--- config.mk ---
export PLATFORM = asap7
export DESIGN_NAME = uart_tx_sender
export DESIGN_NICKNAME = d
export VERILOG_FILES = /design/src/rtl/uart_tx_sender_pkg.sv /design/src/rtl/send_fifo.sv /design/src/rtl/uart_tx_sender.sv
export SDC_FILE = /design/constraint.sdc
export NUM_CORES = 1
export LEC_CHECK = 0
export BUFFER_PORTS_ARGS = -buffer_cell BUFx4_ASAP7_75t_R
export CAP_MARGIN = 20
export CORE_ASPECT_RATIO = 1.1
export CORE_MARGIN = 1
export CORE_UTILIZATION = 50
export CORNER = WC
export CTS_BUF_LIST = BUFx16f_ASAP7_75t_R
export DETAILED_ROUTE_END_ITERATION = 10
export PLACE_DENSITY = 0.71
export SETUP_SLACK_MARGIN = 5.0
export SLEW_MARGIN = 20
export SYNTH_ARGS = -nofsm -noshare
export SYNTH_HDL_FRONTEND = slang
export SYNTH_SLANG_ARGS = --single-unit
--- constraint.sdc ---
# times in ps, capacitances in fF
create_clock -name clk -period 690 [get_ports clk]
set_clock_uncertainty 20 [all_clocks]
set_input_delay 103.5 -clock clk [delete_from_list [all_inputs] [get_ports clk]]
set_output_delay 103.5 -clock clk [all_outputs]
set_load 5 [all_outputs]
--- src/rtl/uart_tx_sender_pkg.sv ---
// uart_tx_sender_pkg
// Shared definitions for the UART transmit path: the 2-bit FSM state
// encoding and the default parameter values used by uart_tx_sender and
// send_fifo.
package uart_tx_sender_pkg;

  typedef enum logic [1:0] {
    IDLE  = 2'd0,
    START = 2'd1,
    DATA  = 2'd2,
    STOP  = 2'd3
  } tx_state_t;

  localparam int DEFAULT_CLKS_PER_BIT    = 868;
  localparam int DEFAULT_FIFO_DEPTH_LOG2 = 4;

endpackage

--- src/rtl/send_fifo.sv ---
// send_fifo
// Circular byte FIFO that sits in front of the UART serializer.
// Ports:
//   clk, reset  - rising-edge clock, synchronous active-low reset
//   push, din   - enqueue request and byte; ignored while full
//   pop         - dequeue request; ignored while empty
//   dout        - head byte (valid while empty=0)
//   full, empty - registered status flags
//   count       - registered occupancy, 0..2**DEPTH_LOG2
module send_fifo
  import uart_tx_sender_pkg::*;
#(
  parameter int DEPTH_LOG2 = DEFAULT_FIFO_DEPTH_LOG2
) (
  input  logic                clk,
  input  logic                reset,
  input  logic                push,
  input  logic                pop,
  input  logic [7:0]          din,
  output logic [7:0]          dout,
  output logic                full,
  output logic                empty,
  output logic [DEPTH_LOG2:0] count
);

  localparam int DEPTH = 2 ** DEPTH_LOG2;

  logic [7:0]            mem [DEPTH];
  logic [DEPTH_LOG2-1:0] wr_ptr;
  logic [DEPTH_LOG2-1:0] rd_ptr;
  logic [DEPTH_LOG2:0]   count_nxt;
  logic                  push_ok;
  logic                  pop_ok;

  // Full is judged on the registered flag, so a pop in the same cycle
  // never frees a slot for a push that arrives while full.
  assign push_ok = push & ~full;
  assign pop_ok  = pop & ~empty;
  assign dout    = mem[rd_ptr];

  always_comb begin
    count_nxt = count;
    if (push_ok && !pop_ok) begin
      count_nxt = count + (DEPTH_LOG2+1)'(1);
    end else if (!push_ok && pop_ok) begin
      count_nxt = count - (DEPTH_LOG2+1)'(1);
    end
  end

  always_ff @(posedge clk) begin
    if (!reset) begin
      wr_ptr <= '0;
      rd_ptr <= '0;
      count  <= '0;
      full   <= 1'b0;
      empty  <= 1'b1;
    end else begin
      if (push_ok) wr_ptr <= wr_ptr + DEPTH_LOG2'(1);
      if (pop_ok)  rd_ptr <= rd_ptr + DEPTH_LOG2'(1);
      count <= count_nxt;
      full  <= (count_nxt == (DEPTH_LOG2+1)'(DEPTH));
      empty <= (count_nxt == '0);
    end
  end

  always_ff @(posedge clk) begin
    if (reset && push_ok) begin
      mem[wr_ptr] <= din;
    end
  end

endmodule

--- src/rtl/uart_tx_sender.sv ---
// uart_tx_sender
// Queued 8N1 UART transmitter: bytes are pushed into send_fifo and the
// serializer FSM drains them LSB first, one IDLE cycle between frames.
// Ports:
//   clk, reset            - rising-edge clock, synchronous active-low reset
//   push_send_data        - one-cycle enqueue strobe for send_data
//   send_data             - byte to enqueue
//   tx                    - serial line, idle high (registered)
//   tx_full               - FIFO full; usable as a send-stall condition
//   tx_busy               - FIFO non-empty or frame in progress (registered)
//   overflow              - sticky: a push was dropped since reset
//   fifo_count            - bytes queued, excluding the one being shifted
//
// state | meaning
// IDLE  | line high; pops head byte when FIFO non-empty
// START | start bit (low) for CLKS_PER_BIT cycles
// DATA  | data bits shift[0], LSB first, CLKS_PER_BIT cycles each
// STOP  | stop bit (high) for CLKS_PER_BIT cycles
module uart_tx_sender
  import uart_tx_sender_pkg::*;
#(
  parameter int CLKS_PER_BIT    = DEFAULT_CLKS_PER_BIT,
  parameter int FIFO_DEPTH_LOG2 = DEFAULT_FIFO_DEPTH_LOG2
) (
  input  logic                     clk,
  input  logic                     reset,
  input  logic                     push_send_data,
  input  logic [7:0]               send_data,
  output logic                     tx,
  output logic                     tx_full,
  output logic                     tx_busy,
  output logic                     overflow,
  output logic [FIFO_DEPTH_LOG2:0] fifo_count
);

  tx_state_t   state, state_nxt;
  logic [15:0] bit_timer, bit_timer_nxt;
  logic [2:0]  bit_idx, bit_idx_nxt;
  logic [7:0]  shift, shift_nxt;
  logic        tx_nxt;
  logic        busy_nxt;
  logic        pop;
  logic        push_ok;
  logic        fifo_empty;
  logic [7:0]  fifo_dout;
  logic        bit_done;

  send_fifo #(
    .DEPTH_LOG2(FIFO_DEPTH_LOG2)
  ) u_fifo (
    .clk   (clk),
    .reset (reset),
    .push  (push_send_data),
    .pop   (pop),
    .din   (send_data),
    .dout  (fifo_dout),
    .full  (tx_full),
    .empty (fifo_empty),
    .count (fifo_count)
  );

  assign bit_done = (bit_timer == 16'(CLKS_PER_BIT - 1));
  assign push_ok  = push_send_data & ~tx_full;

  always_comb begin
    state_nxt     = state;
    bit_timer_nxt = bit_done ? 16'd0 : bit_timer + 16'd1;
    bit_idx_nxt   = bit_idx;
    shift_nxt     = shift;
    pop           = 1'b0;
    case (state)
      IDLE: begin
        bit_timer_nxt = 16'd0;
        if (!fifo_empty) begin
          pop       = 1'b1;
          shift_nxt = fifo_dout;
          state_nxt = START;
        end
      end
      START: begin
        if (bit_done) begin
          state_nxt   = DATA;
          bit_idx_nxt = 3'd0;
        end
      end
      DATA: begin
        if (bit_done) begin
          shift_nxt = {1'b0, shift[7:1]};
          if (bit_idx == 3'd7) begin
            state_nxt = STOP;
          end else begin
            bit_idx_nxt = bit_idx + 3'd1;
          end
        end
      end
      STOP: begin
        if (bit_done) state_nxt = IDLE;
      end
      default: state_nxt = IDLE;
    endcase

    // tx is registered from the next state so the line changes on the same
    // edge as the FSM, giving the start bit two cycles after the push.
    case (state_nxt)
      START:   tx_nxt = 1'b0;
      DATA:    tx_nxt = shift_nxt[0];
      default: tx_nxt = 1'b1;
    endcase

    // Predict FIFO occupancy after this edge so tx_busy can be a flop.
    busy_nxt = (state_nxt != IDLE) || push_ok ||
               (fifo_count > (FIFO_DEPTH_LOG2+1)'(1)) ||
               ((fifo_count == (FIFO_DEPTH_LOG2+1)'(1)) && !pop);
  end

  always_ff @(posedge clk) begin
    if (!reset) begin
      state     <= IDLE;
      bit_timer <= 16'd0;
      bit_idx   <= 3'd0;
      shift     <= 8'd0;
      tx        <= 1'b1;
      tx_busy   <= 1'b0;
      overflow  <= 1'b0;
    end else begin
      state     <= state_nxt;
      bit_timer <= bit_timer_nxt;
      bit_idx   <= bit_idx_nxt;
      shift     <= shift_nxt;
      tx        <= tx_nxt;
      tx_busy   <= busy_nxt;
      if (push_send_data && tx_full) overflow <= 1'b1;
    end
  end

endmodule

--- asap7_excerpts/config.mk ---
# Some lines of asap7/config.mk
# The design's config.mk overrides what is set with ?=.
export DONT_USE_CELLS          = *x1p*_ASAP7* *xp*_ASAP7*
export DONT_USE_CELLS          += SDF* ICG*
export IO_PLACER_H             ?= M4
export IO_PLACER_V             ?= M5
export PLACE_DENSITY ?= 0.60
export MIN_ROUTING_LAYER       ?= M2
export MIN_CLK_ROUTING_LAYER   ?= M4
export MAX_ROUTING_LAYER       ?= M7
--- asap7_excerpts/tech.lef ---
# Some lines of asap7/lef/asap7_tech_1x_201209.lef
LAYER M1
  TYPE ROUTING ;
  DIRECTION VERTICAL ;
  PITCH 0.036 ;
  WIDTH 0.018 ;
END M1
LAYER M2
  TYPE ROUTING ;
  DIRECTION HORIZONTAL ;
  WIDTH 0.018 ;
  PITCH 0.045 0.036 ;
END M2
LAYER M3
  TYPE ROUTING ;
  DIRECTION VERTICAL ;
  PITCH 0.036 ;
  WIDTH 0.018 ;
END M3
LAYER M4
  TYPE ROUTING ;
  DIRECTION HORIZONTAL ;
  PITCH 0.048 ;
  WIDTH 0.024 ;
END M4
LAYER M5
  TYPE ROUTING ;
  DIRECTION VERTICAL ;
  PITCH 0.048 ;
  WIDTH 0.024 ;
END M5
LAYER M6
  TYPE ROUTING ;
  DIRECTION HORIZONTAL ;
  PITCH 0.064 ;
  WIDTH 0.032 ;
END M6
LAYER M7
  TYPE ROUTING ;
  DIRECTION VERTICAL ;
  PITCH 0.064 ;
  WIDTH 0.032 ;
  TYPE ROUTING ;
  DIRECTION VERTICAL ;
END M7
# Some lines of asap7/lef/asap7sc7p5t_28_R_1x_220121a.lef
SITE asap7sc7p5t
  CLASS CORE ;
  SIZE 0.054 BY 0.270 ;
END asap7sc7p5t
--- asap7_excerpts/setRC.tcl ---
# Some lines of asap7/setRC.tcl
# Resistance in kohm and capacitance in fF, per um of wire. Final timing uses extracted values instead.
set_layer_rc -layer M2 -resistance 4.62311E-02 -capacitance 1.84542E-01
set_layer_rc -layer M3 -resistance 3.63251E-02 -capacitance 1.53955E-01
set_layer_rc -layer M4 -resistance 2.03083E-02 -capacitance 1.89434E-01
set_layer_rc -layer M5 -resistance 1.93005E-02 -capacitance 1.71593E-01
set_layer_rc -layer M6 -resistance 1.18619E-02 -capacitance 1.76146E-01
set_layer_rc -layer M7 -resistance 1.25311E-02 -capacitance 1.47030E-01
set_wire_rc -signal -resistance 3.23151E-02 -capacitance 1.73323E-01
set_wire_rc -clock -resistance 5.13971E-02 -capacitance 1.44549E-01
--- asap7_excerpts/cells.lib ---
/* An excerpt, not the whole library; the values are those that the flow read. It holds, for a
   selection of cell families, the type with the most instances after synthesis of the first run. It
   also covers part of the worst setup path after synthesis of the first run. Some of that path's
   arcs have their delay table, with only the index points near the path's slews and loads. Where
   several tables fit an arc's edges, the slowest sets its delay; tables that set no delay on this
   path are left out. Units and nominal conditions, the same in each file, are given once.
   Everything else is left out. */
/* asap7/lib/NLDM/asap7sc7p5t_AO_RVT_SS_nldm_211120.lib.gz */
library (asap7sc7p5t_AO_RVT_SS_nldm_211120) {
  delay_model : table_lookup;
  capacitive_load_unit (1,ff);
  leakage_power_unit : "1pW";
  time_unit : "1ps";
  voltage_unit : "1V";
  input_threshold_pct_fall : 50;
  input_threshold_pct_rise : 50;
  nom_temperature : 100;
  nom_voltage : 0.63;
  output_threshold_pct_fall : 50;
  output_threshold_pct_rise : 50;
  slew_lower_threshold_pct_fall : 10;
  slew_lower_threshold_pct_rise : 10;
  slew_upper_threshold_pct_fall : 90;
  slew_upper_threshold_pct_rise : 90;
  operating_conditions (PVT_0P63V_100C) {
    process : 1;
    temperature : 100;
    voltage : 0.63;
  }
  cell (AO21x1_ASAP7_75t_R) {
    area : 0.08748;
    leakage_power () {
      value : 1595.57;
    }
    pin (Y) {
      direction : output;
      function : "(A1 * A2) + (B)";
      max_capacitance : 46.08;
    }
    pin (A1) {
      direction : input;
      capacitance : 0.514506;
    }
    pin (A2) {
      direction : input;
      capacitance : 0.528252;
    }
    pin (B) {
      direction : input;
      capacitance : 0.529141;
    }
  }
}
/* asap7/lib/NLDM/asap7sc7p5t_SEQ_RVT_SS_nldm_220123.lib */
library (asap7sc7p5t_SEQ_RVT_SS_nldm_220123) {
  lu_table_template (delay_template_7x7) {
    variable_1 : input_net_transition;
    variable_2 : total_output_net_capacitance;
  }
  cell (DFFHQNx1_ASAP7_75t_R) {
    area : 0.2916;
    leakage_power () {
      value : 3148.24;
    }
    pin (QN) {
      direction : output;
      function : "IQN";
      max_capacitance : 46.08;
      timing () {
        related_pin : "CLK";
        timing_sense : non_unate;
        timing_type : rising_edge;
        cell_fall (delay_template_7x7) {
          index_1 ("5, 10, 20");
          index_2 ("2.88, 5.76, 11.52");
          values ( \
            "90.3294, 109.369, 140.568", \
            "92.1511, 111.196, 142.39", \
            "95.7604, 114.813, 145.952" \
          );
        }
      }
    }
    pin (CLK) {
      direction : input;
      capacitance : 0.446638;
    }
    pin (D) {
      direction : input;
      capacitance : 0.524726;
    }
    ff (IQN,IQNN) {
      clocked_on : "CLK";
      next_state : "!D";
    }
  }
}
/* asap7/lib/NLDM/asap7sc7p5t_SIMPLE_RVT_SS_nldm_211120.lib.gz */
library (asap7sc7p5t_SIMPLE_RVT_SS_nldm_211120) {
  lu_table_template (delay_template_7x7_x1) {
    variable_1 : input_net_transition;
    variable_2 : total_output_net_capacitance;
  }
  cell (AND2x2_ASAP7_75t_R) {
    area : 0.08748;
    pin (Y) {
      direction : output;
      function : "(A * B)";
      max_capacitance : 92.16;
      timing () {
        related_pin : "B";
        timing_sense : positive_unate;
        timing_type : combinational;
        cell_rise (delay_template_7x7_x1) {
          index_1 ("5, 10, 20");
          index_2 ("1.44, 2.88");
          values ( \
            "27.9971, 33.6814", \
            "29.6422, 35.3243", \
            "32.8624, 38.5289" \
          );
        }
      }
    }
    pin (A) {
      direction : input;
      capacitance : 0.447496;
    }
    pin (B) {
      direction : input;
      capacitance : 0.490388;
    }
  }
  cell (NAND2x1_ASAP7_75t_R) {
    area : 0.08748;
    leakage_power () {
      value : 1019.9;
    }
    pin (Y) {
      direction : output;
      function : "(!A) + (!B)";
      max_capacitance : 46.08;
    }
    pin (A) {
      direction : input;
      capacitance : 0.924899;
    }
    pin (B) {
      direction : input;
      capacitance : 0.924444;
    }
  }
  cell (NOR2x1_ASAP7_75t_R) {
    area : 0.08748;
    leakage_power () {
      value : 1352.53;
    }
    pin (Y) {
      direction : output;
      function : "(!A * !B)";
      max_capacitance : 46.08;
    }
    pin (A) {
      direction : input;
      capacitance : 0.940205;
    }
    pin (B) {
      direction : input;
      capacitance : 0.955654;
    }
  }
  cell (OR4x1_ASAP7_75t_R) {
    area : 0.10206;
    pin (Y) {
      direction : output;
      function : "(A) + (B) + (C) + (D)";
      max_capacitance : 46.08;
      timing () {
        related_pin : "D";
        timing_sense : positive_unate;
        timing_type : combinational;
        cell_fall (delay_template_7x7_x1) {
          index_1 ("40, 80");
          index_2 ("0.72, 1.44");
          values ( \
            "62.8918, 69.2171", \
            "68.3739, 74.7798" \
          );
        }
      }
    }
    pin (A) {
      direction : input;
      capacitance : 0.553988;
    }
    pin (B) {
      direction : input;
      capacitance : 0.50988;
    }
    pin (C) {
      direction : input;
      capacitance : 0.505853;
    }
    pin (D) {
      direction : input;
      capacitance : 0.524946;
    }
  }
  cell (OR5x1_ASAP7_75t_R) {
    area : 0.11664;
    pin (Y) {
      direction : output;
      function : "(A) + (B) + (C) + (D) + (E)";
      max_capacitance : 46.08;
      timing () {
        related_pin : "B";
        timing_sense : positive_unate;
        timing_type : combinational;
        cell_fall (delay_template_7x7_x1) {
          index_1 ("40, 80, 160");
          index_2 ("2.88, 5.76");
          values ( \
            "87.997, 106.074", \
            "96.0187, 114.054", \
            "107.971, 126.615" \
          );
        }
      }
    }
    pin (A) {
      direction : input;
      capacitance : 0.483058;
    }
    pin (B) {
      direction : input;
      capacitance : 0.434739;
    }
    pin (C) {
      direction : input;
      capacitance : 0.433194;
    }
    pin (D) {
      direction : input;
      capacitance : 0.434474;
    }
    pin (E) {
      direction : input;
      capacitance : 0.47167;
    }
  }
  cell (XOR2x2_ASAP7_75t_R) {
    area : 0.16038;
    pin (Y) {
      direction : output;
      function : "(A * !B) + (!A * B)";
      max_capacitance : 92.16;
      timing () {
        related_pin : "B";
        timing_sense : negative_unate;
        timing_type : combinational;
        when : "A";
        cell_rise (delay_template_7x7_x1) {
          index_1 ("20, 40");
          index_2 ("1.44, 2.88");
          values ( \
            "53.2917, 59.2748", \
            "59.9333, 65.8999" \
          );
        }
      }
    }
    pin (A) {
      direction : input;
      capacitance : 0.847255;
    }
    pin (B) {
      direction : input;
      capacitance : 0.901156;
    }
  }
}
==> Use of the excerpt's cells after synthesis of the first run <==
{ "synth_cells_by_type": {"columns": ["lib_cell", "n", "total_area_um2"], "rows": [
  ["DFFHQNx1", 179, 52.196],
  ["AO21x1", 125, 10.935],
  ["NAND2x1", 103, 9.010],
  ["NOR2x1", 88, 7.698],
  ["AND2x2", 35, 3.062],
  ["OR4x1", 7, 0.714],
  ["XOR2x2", 3, 0.481],
  ["OR5x1", 3, 0.350],
  ["other types (18)", 412, 36.625],
  ["total", 955, 121.072]
]} }

==> Cell delays on the worst setup path before layout of the first run <==
OpenSTA, ideal clock, no wires.
{ "synth_path_start": {"kind": "reg2reg", "launch_clock_arrival_ps": 0.0} }
{ "synth_path_arcs": {"columns": ["lib_cell", "arc", "edges", "in_slew_ps", "output_load_fF", "arc_delay_ps"], "rows": [
  ["DFFHQNx1", "CLK -> QN", "rise -> fall", 0.0, 4.18, 97.1],
  ["OR5x1", "B -> Y", "fall -> fall", 67.0, 2.90, 93.5],
  ["OR5x1", "E -> Y", "fall -> fall", 49.3, 2.42, 92.7],
  ["OR3x1", "C -> Y", "fall -> fall", 44.6, 2.95, 65.6],
  ["OR4x1", "D -> Y", "fall -> fall", 40.9, 1.40, 69.0],
  ["XOR2x2", "B -> Y", "fall -> rise", 30.0, 0.49, 52.7],
  ["AND2x2", "B -> Y", "rise -> rise", 13.9, 0.52, 27.3]
]} }
{ "synth_path_end": {"arrival_time_ps": 497.8, "required_time_ps": 641.8, "slack_ps": 144.1} }

==> results of run 1 <==
[cells by family (layout without fill, tap and decap cells)]
group | after synthesis | count (layout) | synth area share [%]
simple gates | 330 | 330 | 24.28
flops | 179 | 179 | 43.11
buf+inv | 146 | 141 | 6.936
xor+xnor | 11 | 11 | 1.457
compound gates | 289 | 289 | 24.22
[synthesized netlist by cell type (all sizes together)]
cell type	count
DFFHQN	179
AO21	125
NAND2	103
NOR2	88
INV	78
BUF	68
OA21	67
OA211	65
AND3	40
AND2	35
OR3	31
OAI21	17
OR2	10
AND4	9
XNOR2	8
OR4	7
AOI21	6
OAI22	6
OR5	3
XOR2	3
AND5	2
AO32	2
AOI211	1
NAND3	1
NOR3	1
[layer usage]
metal / wire [um] / part of all wire, % / up-vias
M1: - / - / 3179
M2: 952 / 43 / 4411
M3: 1096 / 49 / 323
M4: 151 / 6.8 / 36
M5: 31 / 1.4 / 0
M6: 0 / 0 / 0
M7: 0 / 0 / -
[worst max-delay path, stage by stage, from the launching register on]
cell	delay (ps)
DFFHQNx1	112
OR5x1	96
OR5x1	98
OR3x1	69
OR4x1	71
XOR2x2	53
AND2x2	27
[flip-flops by register name, indices dropped and copies added, names as in the netlist, named ones only]
| signal | count |
|---|---|
| overflow | 1 |
| bit_timer | 16 |
| u_fifo.empty | 1 |
| u_fifo.wr_ptr | 4 |
| u_fifo.count | 5 |
| shift | 8 |
| bit_idx | 3 |
| u_fifo.mem | 128 |
| state | 2 |
| u_fifo.rd_ptr | 4 |
| tx | 1 |
| tx_busy | 1 |
| u_fifo.full | 1 |
[final cells by class]
class | instances | share of cell area [%]
Clock buffer | 19 | 4.689
Clock inverter | 13 | 0.8861
Inverter | 78 | 2.625
Multi-Input combinational cell | 630 | 46.53
Sequential cell | 179 | 40.20
Tap cell | 120 | 2.692
Timing Repair Buffer | 31 | 2.378
[report_power, final]
group | internal [uW] | total [uW] | switching [uW]
Combinational | 136 | 256 | 119
Clock | 152 | 253 | 99.9
Sequential | 315 | 346 | 30.5
Total | 604 | 855 | 250
[through the flow]
stage,utilization [%],hold WS (ps),cells,worst slack (ps)
detailed placement,51.09,76.65,1036,122.3
CTS,54.12,68.37,1068,121.1
global placement,51.09,76.91,1036,127.0
floorplan,-,74.43,955,144.1
finish,54.23,71.44,1070,120.9
global route,54.23,69.95,1070,107.2
[worst max-delay path by stage]
stage                      start             to  slack (ps)  depth (start not counted)
floorplan           bit_timer[1]  bit_timer[15]         144                          6
global placement    bit_timer[0]  bit_timer[15]         127                          6
detailed placement  bit_timer[0]  bit_timer[15]         122                          6
CTS                 bit_timer[0]  bit_timer[15]         121                          6
global route        bit_timer[0]  bit_timer[15]         107                          6
finish              bit_timer[0]  bit_timer[15]         121                          6
==> metrics.md, run 1 <==
| Metric | Value |
|---|---|
| P per Cell Area | ~6600 nW/um^2 |
| WHS Endpoint | u_fifo.mem[15][4] |
| Max-cap viol count | 0 |
| Worst VDD drop | slightly above 4000 uV |
| H-tree Lvls | 4 |
| N_diodes | 0 |
| Status | complete, no violations |
| Max-Slew Margin vs Limit | about 16% |
| First-pass GRT wire length | ~3500 um |
| Core Rows | 60 |
| Finished Cell Area | about 130 sq um |
| Synthesized flop and latch total | between 150 and 200 |
| Yosys cell types | 26 |
| Busiest grt layer | M2 |
| Clock Latency Late Sink | about 84 ps |
| DRT antenna net count | 0 |
| GR Util M2 | between 20% and 30% |
| Placed cell area | ~120 sq um |
| Core ar. | between 200 and 250 sq um |
| Fraction of final layout cells sized beyond drive strength 1 | 26.63% |
| Nets | 948 |
| Top post-synthesis cells by area | DFFHQNx1 (43%), AO21x1 (9.0%), NAND2x1 (7.4%) |
| Hold Crit Start | send_data[4] |
| Setup Fix Bufs, Post-CTS | 0 |
| Arrival @ worst endpoint | just over 600 ps |
| Clk slew on worst S/H paths | roughly 19 ps |
| DRT iter0 DRCs | between 150 and 200 |
| Mapped Cells | 955 |
| Cell taking the most area after synthesis | DFFHQNx1 |
| Residual DRC | 0 |
| CTS Sinks | approximately 180 |
| Total congestion overflow | 0 |
| Worst-path fanout max | 7 |
| Synth-to-Final Area Change | 7.358% |
| Final Setup Violations | 0 |
| Fillers | between 1k and 1.5k |
| WS Path Type | reg2reg |
| Most common cell after layout, fill and taps aside | DFFHQNx1 |
| Post-synthesis instance area | 121.1 sq um |
| Pin count of the biggest net entering global routing | 87 |
| Cts repair resizes | 0 |
| Tmin final | around 570 ps |
| M4 Resource Use GR | under 10% |
| Post-Syn Nets | between 900 and 1k |
| M3 Usage GRT | between 10% and 20% |
| Root buffer selected by CTS | BUFx16f |
| Leak pwr | around 1.7 uW |
| Wire length per cell | about 2.1 um |
| RSZ-0062 raised after global routing | no |
| Share of the synthesized area in the top cell type | between 40% and 50% |
| Overall routing resource usage | between 8 and 9% |
| WHS Path Cells | 2 |
| RR Startpoint | bit_timer[0] |
| Total CTS buffers | 17 |
| Worst Setup End Kind | register |
| Final Hold Vio Count | 0 |
| Fin. max-slew vios | 0 |
| Avg Cell Area, Syn | roughly 0.13 sq um |
| DR vias/cell | around 7.4 |
| Port bufs | 19 |
| CP Launch Type | register |
| Hpwl dp | approximately 1500 um |
| Syn. warnings | 1 |
| Most frequent cells in the layout | DFFHQNx1 (176), AO21x1 (125), NAND2x1 (103) |
| Routed via count | between 7k and 8k |
| Worst min path class | in2reg |
| Die area | a little over 300 sq um |
| Multi-input gate area | roughly 60 sq um |
| DRT Wirelength | between 2000 and 2500 um |
| Die X-Extent | ~17 um |
| Worst Reg2Reg Path Length in Cells | 6 |
| Setup TNS | 0 ps |
| Final period util | between 80% and 90% |
| Worst reg-to-reg setup slack | around 120 ps |
| Reg area | 52.25 sq um |
| First drt pass iteration count | 6 |
| CTS tree | done |
| RR Endpoint | bit_timer[15] |
| Fmax | 1757 MHz |
| Initial Utilization | between 50 and 60% |
| CP required | roughly 730 ps |
| Vert. Die Dim | 18.32 um |
| Worst-Margin Slew | between 200 and 300 ps |
| Sequential element share of the synthesized area | approximately 43% |
| Hold-fix buffers, CTS | 0 |
| Clock Path Buffers | 2 |
| Ports | 20 |
| Pwr Total | between 800 and 900 uW |
| Vias in the first global route | approximately 7.1k |
| Placer congestion estimate | around 0.55 |
(Power assumes the default switching activity.)
==> run 2, diff against run 1 <==
==> constraint.sdc (replaced) <==
# times in ps, capacitances in fF
create_clock -name clk -period 570 [get_ports clk]
set_clock_uncertainty 20 [all_clocks]
set_input_delay 85.5 -clock clk [delete_from_list [all_inputs] [get_ports clk]]
set_output_delay 85.5 -clock clk [all_outputs]
set_load 5 [all_outputs]
==> run 2 against run 1 <==
Count of clock-buffer cells in the layout stayed put. Die area is the same. Total power rose by 22%. Critical path depth unchanged. Design area is 0.82% higher. Sequential power is 21% higher. Critical endpoint unchanged.
==> metrics.md, run 2 (synthesis results as in run 1) <==
| Metric | Value |
|---|---|
| RSZ-0062 raised after global routing | no |
| Status | complete, no violations |
| Most frequent CP cell | OR5x1 |
| Cts repair resizes | 0 |
| Final Util | between 50% and 60% |
| Arrival @ worst endpoint | between 500 and 600 ps |
| RR Endpoint | bit_timer[15] |
| Worst-Margin Slew | 232.3 ps |
| DR vias/cell | ~7.4 |
| Most common cell after layout, fill and taps aside | DFFHQNx1 |
| Pre-CTS WS | around 39 ps |
| Max FFs per register | 128 |
| Worst-path fanout max | 5 |
| Initial Utilization | about half |
| Fillers | approximately 1.2k |
| Placer congestion estimate | 0.5483 |
| Largest reg by FF count | u_fifo.mem |
| Die area | 308.4 sq um |
| Total congestion overflow | 0 |
| Setup Fix Bufs, Post-CTS | 0 |
| Vert. Die Dim | 18.32 um |
| Nets | 958 |
| Routed via count | around 8.0k |
| First drt pass iteration count | 5 |
| Total stage count of the critical path | 6 |
| H-tree Lvls | 4 |
| WS Path Type | reg2reg |
| CP max-delay cell | OR5x1 |
| CTS tree | done |
| Top Family by Delay on Critical Path | simple AND/OR/NAND/NOR gates |
| RR Startpoint | bit_timer[3] |
| Biggest regs | u_fifo.mem: 128 flops, bit_timer: 16 flops, shift: 8 flops |
| CP Launch Type | register |
| Worst Path Buf+Inv | 0 |
| CTS Sinks | between 150 and 200 |
| Worst Reg2Reg Path Length in Cells | 6 |
| Core ar. | between 200 and 250 sq um |
| Most frequent cells in the layout | DFFHQNx1 (176), AO21x1 (125), NAND2x1 (103) |
| Residual DRC | 0 |
| Overall routing resource usage | under 10% |
| Clock Latency Late Sink | 88 ps |
| Clk slew on worst S/H paths | between 15 and 20 ps |
| DRT antenna net count | 0 |
| First-pass GRT wire length | approximately 3600 um |
| Die X-Extent | 16.84 um |
| Worst min path class | in2reg |
| Max-Slew Margin vs Limit | a little over a quarter |
| Synth-to-Final Area Change | 8.237% |
| Hold-fix buffers, CTS | 0 |
| Final Hold Vio Count | 0 |
| Crit path capture | bit_timer[15] |
| Wire length per cell | around 2.1 um |
| Ports | 20 |
| P per Cell Area | between 7000 and 8000 nW/um^2 |
| Total CTS buffers | 17 |
| Hpwl dp | between 1000 and 1500 um |
| Inst Count DP | 1048 |
| DRT Wirelength | roughly 2300 um |
| PnR worst setup slack | between 40 and 50 ps |
| Non-filler instance count after layout | 1080 |
| Leak pwr | ~1.7 uW |
| Setup TNS | 0 ps |
| Worst reg-to-reg setup slack | between 40 and 50 ps |
| N_diodes | 0 |
| Vias in the first global route | around 7.1k |
| Tmin final | ~530 ps |
| Max-cap viol count | 0 |
| Worst Setup End Kind | register |
| Crit path launch | bit_timer[3] |
| DRT iter0 DRCs | approximately 220 |
| Fraction of final layout cells sized beyond drive strength 1 | approximately 28% |
| CP Cell Sequence | OR5x1, OR5x1, OR3x1, OR4x1, XOR2x2, AND2x2 |
| Fin Hold WS | slightly above 50 ps |
| Core Rows | 60 |
| Fin. max-slew vios | 0 |
| Root buffer selected by CTS | BUFx16f |
| CP required | slightly above 600 ps |
| Max stage delay on crit path | roughly 94 ps |
| Port bufs | 19 |
| Fmax | 1892 MHz |
| Worst VDD drop | 3209 uV |
| Clock Path Buffers | 2 |
| Final period util | 92.72% |
| Final Setup Violations | 0 |
| Pin count of the biggest net entering global routing | 54 |
[run 2: cell types whose count changed in the layout (fill, tap and decap cells not counted), sizes merged]
| cell | previous run | this run |
|---|---|---|
| BUF | 50 | 60 |
| CKINVDC | 1 | 2 |
| INV | 90 | 89 |
[run 2: layer usage]
layer  GRT usage, %  vias to the layer above  part of all wire [%]  wire, um
M2            22.55                     4454                    43       967
M4            1.758                       33                   7.3       164
M1                -                     3199                     -         -
M3            17.55                      338                    49      1098
M5            1.893                        0                   1.3        30
M6                0                        0                     0         0
M7                0                        -                     0         0
[run 2: area by class of cell]
cell class	count	area (sq um)	share of cell area (%)
Tap cell	120	3.499	2.670
Inverter	78	3.412	2.603
Clock buffer	19	6.094	4.651
Multi-Input combinational cell	630	60.48	46.15
Clock inverter	13	1.545	1.179
Sequential cell	179	52.25	39.88
Timing Repair Buffer	41	3.762	2.870
[run 2: metrics by stage]
step / cell area, sq um / total power (uW)
after floorplan: 121.1 / 699.1
after global routing: 131.0 / 1070
after detailed placement: 123.4 / 734.7
after CTS: 131.0 / 1044
final: 131.0 / 1043
after global placement: 123.4 / 734.3
[run 2: worst min path at each step]
| stage | slack, ps | end | from | depth (start not counted) |
|---|---|---|---|---|
| 3_5_place_dp | 77 | u_fifo.mem[10][4] | u_fifo.mem[10][4] | 2 |
| 5_1_grt | 47 | u_fifo.mem[4][0] | send_data[0] | 2 |
| 2_1_floorplan | 74 | u_fifo.mem[10][1] | u_fifo.mem[10][1] | 2 |
| 3_3_place_gp | 76 | u_fifo.mem[10][2] | u_fifo.mem[10][2] | 2 |
| 4_1_cts | 51 | u_fifo.mem[1][0] | send_data[0] | 2 |
| 6_report | 51 | u_fifo.mem[0][0] | send_data[0] | 2 |
[run 2: power by group]
group          internal [uW]  switching [uW]
logic                    164             145
registers                381            36.2
clock network            187             127
==> run 3, diff against run 2 <==
--- a/config.mk
+++ b/config.mk
@@ -5,6 +5,7 @@
 export SDC_FILE = /design/constraint.sdc
 export NUM_CORES = 1
 export LEC_CHECK = 0
+export ABC_AREA = 1
 export BUFFER_PORTS_ARGS = -buffer_cell BUFx4_ASAP7_75t_R
 export CAP_MARGIN = 20
 export CORE_ASPECT_RATIO = 1.1
==> run 3 against run 2 <==
Via count shrank 0.86%. First-iteration DRC count down 35%. Cell count rose by 2.1%. Synthesized cell count up 2.4%. Global-route usage rose by 0.11 points. Total power grew 0.12%. Flip-flop and latch count stayed put. Combinational power about the same. Non-clock buffer count unchanged. Worst setup slack improved by 45 ps. Highest routed layer unchanged.
==> metrics.md, run 3 <==
| Metric | Value |
|---|---|
| Top post-synthesis cells by area | DFFHQNx1 (41%), AO21x1 (15%), NOR2x1 (12%) |
| Cell taking the most area after synthesis | DFFHQNx1 |
| Clock Path Buffers | 2 |
| Non-filler instance count after layout | approximately 1.1k |
| First-pass GRT wire length | 3723 um |
| Total CTS buffers | 17 |
| Max-cap viol count | 0 |
| Pin count of the biggest net entering global routing | 68 |
| Vias in the first global route | 7061 |
| Sequential element share of the synthesized area | about two fifths |
| Largest reg by FF count | u_fifo.mem |
| Most common cell in the netlist | AO21x1 |
| Core Rows | 61 |
| Final Setup Violations | 0 |
| Pwr Total | ~1000 uW |
| Final Util | 53.37% |
| Worst VDD drop | 3385 uV |
| Most common cell after layout, fill and taps aside | AO21x1 |
| Share of the synthesized area in the top cell type | about two fifths |
| Worst-Margin Slew | 224.5 ps |
| Reg area | ~52 sq um |
| Leak pwr | roughly 1.7 uW |
| Placer congestion estimate | 0.5832 |
| Most frequent cells in the layout | AO21x1 (218), NOR2x1 (181), DFFHQNx1 (177) |
| Final Hold Vio Count | 0 |
| Core ar. | between 200 and 250 sq um |
| Overall routing resource usage | under 10% |
| CTS Sinks | between 150 and 200 |
| DRT antenna net count | 0 |
| Synth Flop Type | DFFHQNx1 |
| Die X-Extent | roughly 17 um |
| Max FFs per register | roughly 130 |
| Hold-fix buffers, CTS | 0 |
| Tmin final | approximately 480 ps |
| Cts repair resizes | 0 |
| M2 wire length | a little under 1000 um |
| Syn. warnings | 1 |
| N_diodes | 0 |
| Biggest regs | u_fifo.mem: 128 flops, bit_timer: 16 flops, shift: 8 flops |
| Residual DRC | 0 |
| Synthesized flop and latch total | between 150 and 200 |
| Avg Cell Area, Syn | 0.1300 sq um |
| Clk slew on worst S/H paths | 18 ps |
| Top Family by Delay on Critical Path | compound AO/OA/AOI/OAI gates |
| CP max-delay cell | DFFHQNx3 |
| Die area | approximately 320 sq um |
| CP required | slightly above 600 ps |
| Hpwl dp | 1580 um |
| Port bufs | 19 |
| Arrival @ worst endpoint | a little over 500 ps |
| Worst Path Buf+Inv | 1 |
| Clock Latency Late Sink | around 84 ps |
| RSZ-0062 raised after global routing | no |
| WS Path Type | reg2reg |
| Fillers | between 1k and 1.5k |
| Worst Setup End Kind | register |
| Worst-path fanout max | 67 |
| Post-synthesis instance area | about 130 sq um |
| Vert. Die Dim | roughly 19 um |
| Status | complete, no violations |
| M3 WL | about 1200 um |
| Inst Count DP | roughly 1.1k |
| Top cells by count, synth | AO21x1 (218), NOR2x1 (181), DFFHQNx1 (179) |
| Root buffer selected by CTS | BUFx16f |
| Setup Fix Bufs, Post-CTS | 0 |
| P per Cell Area | 7825 nW/um^2 |
| CP Cell Sequence | BUFx5, AO21x1, AO21x1, AOI21x1, OA21x2, OAI21x1, AOI21x1 |
| Initial Utilization | between 50% and 60% |
| Post-Syn Nets | ~990 |
| Final period util | between 80% and 90% |
| DR vias/cell | approximately 7 |
| Wire length per cell | around 2.1 um |
| DRT Wirelength | approximately 2400 um |
| Mapped Cells | 978 |
| Ports | 20 |
| H-tree Lvls | 4 |
| Fraction of final layout cells sized beyond drive strength 1 | 16.41% |
| Fmax | 2070 MHz |
| Max stage delay on crit path | around 110 ps |
| Routed via count | between 7k and 8k |
| Max-Slew Margin vs Limit | ~30% |
| Fin. max-slew vios | 0 |
| Setup TNS | 0 ps |
| Yosys cell types | 31 |
| Worst min path class | in2reg |
| First drt pass iteration count | 3 |
| Multi-input gate area | around 63 sq um |
| Synth-to-Final Area Change | 4.944% |
| Wire length on M4 | between 150 and 200 um |
| CP Launch Type | register |
| CTS tree | done |
| Nets | 979 |
| Ys async rst share | 0% |
| Total congestion overflow | 0 |
| DRT iter0 DRCs | 142 |
[run 3: cell types whose count changed after synthesis, sizes merged, moves of 15 or more]
| cell | delta |
|---|---|
| OA21 | -44 |
| NAND2 | -55 |
| INV | -17 |
| OR3 | -25 |
| AO21 | +111 |
| AOI21 | +39 |
| OAI21 | +15 |
| OA211 | -64 |
| NOR2 | +95 |
[run 3: worst reg2reg max path, stage by stage (launching register included)]
cell      delay [ps]
DFFHQNx3         111
BUFx5             83
AO21x1            96
AO21x1            37
AOI21x1           26
OA21x2            40
OAI21x1           19
AOI21x1           23
[run 3: cell type report]
type / instances / area share, %
inverters: 61 / 2.055
well taps: 122 / 2.667
clock inverters: 12 / 0.8199
multi-input cells: 668 / 47.60
clock buffers: 20 / 4.810
repair buffers: 41 / 2.886
flip-flops and latches: 179 / 39.17
[run 3: cell families after synthesis]
| family | synth area share, % |
|---|---|
| AOI/OAI and AO/OA | 26.01 |
| xor gates and xnor gates | 0.6310 |
| buffers and inverters | 8.982 |
| DFF | 41.07 |
| and+or+nand+nor | 23.31 |
[run 3: report_power, final]
part	leakage (uW)	total, uW	internal (uW)	switching, uW
clock	0.154	316	194	122
sequential	0.557	414	376	38.0
combinational	0.948	314	145	167
total	1.66	1040	715	327
[run 3: path summary, 6_finish.rpt]
check | cells after the start | end | slack (ps) | startpoint
worst max-delay path | 7 | shift[1] | 87 | register
worst min-delay path | 2 | u_fifo.empty | 38 | reset
worst max register to register | 7 | shift[1] | 87 | register
worst min register to register | 1 | bit_timer[14] | 63 | bit_timer[14]
[run 3: metal layers]
layer | share of wire [%] | global-route usage [%] | up-vias
M1 | - | - | 3205
M2 | 42 | 22.21 | 4369
M3 | 49 | 18.25 | 351
M4 | 7.4 | 1.745 | 30
M5 | 1.3 | 1.908 | 0
M6 | 0 | 0 | 0
M7 | 0 | 0 | -
[run 3: per-stage QoR]
| stage | instance area (sq um) | hold slack (ps) | worst slack, ps |
|---|---|---|---|
| global route | 133.4 | 39.43 | 63.98 |
| CTS | 133.4 | 34.14 | 90.99 |
| finish | 133.4 | 37.95 | 86.83 |
| floorplan | 127.1 | 58.12 | 149.0 |
| global placement | 125.9 | 64.78 | 95.49 |
| detailed placement | 125.9 | 64.03 | 94.01 |
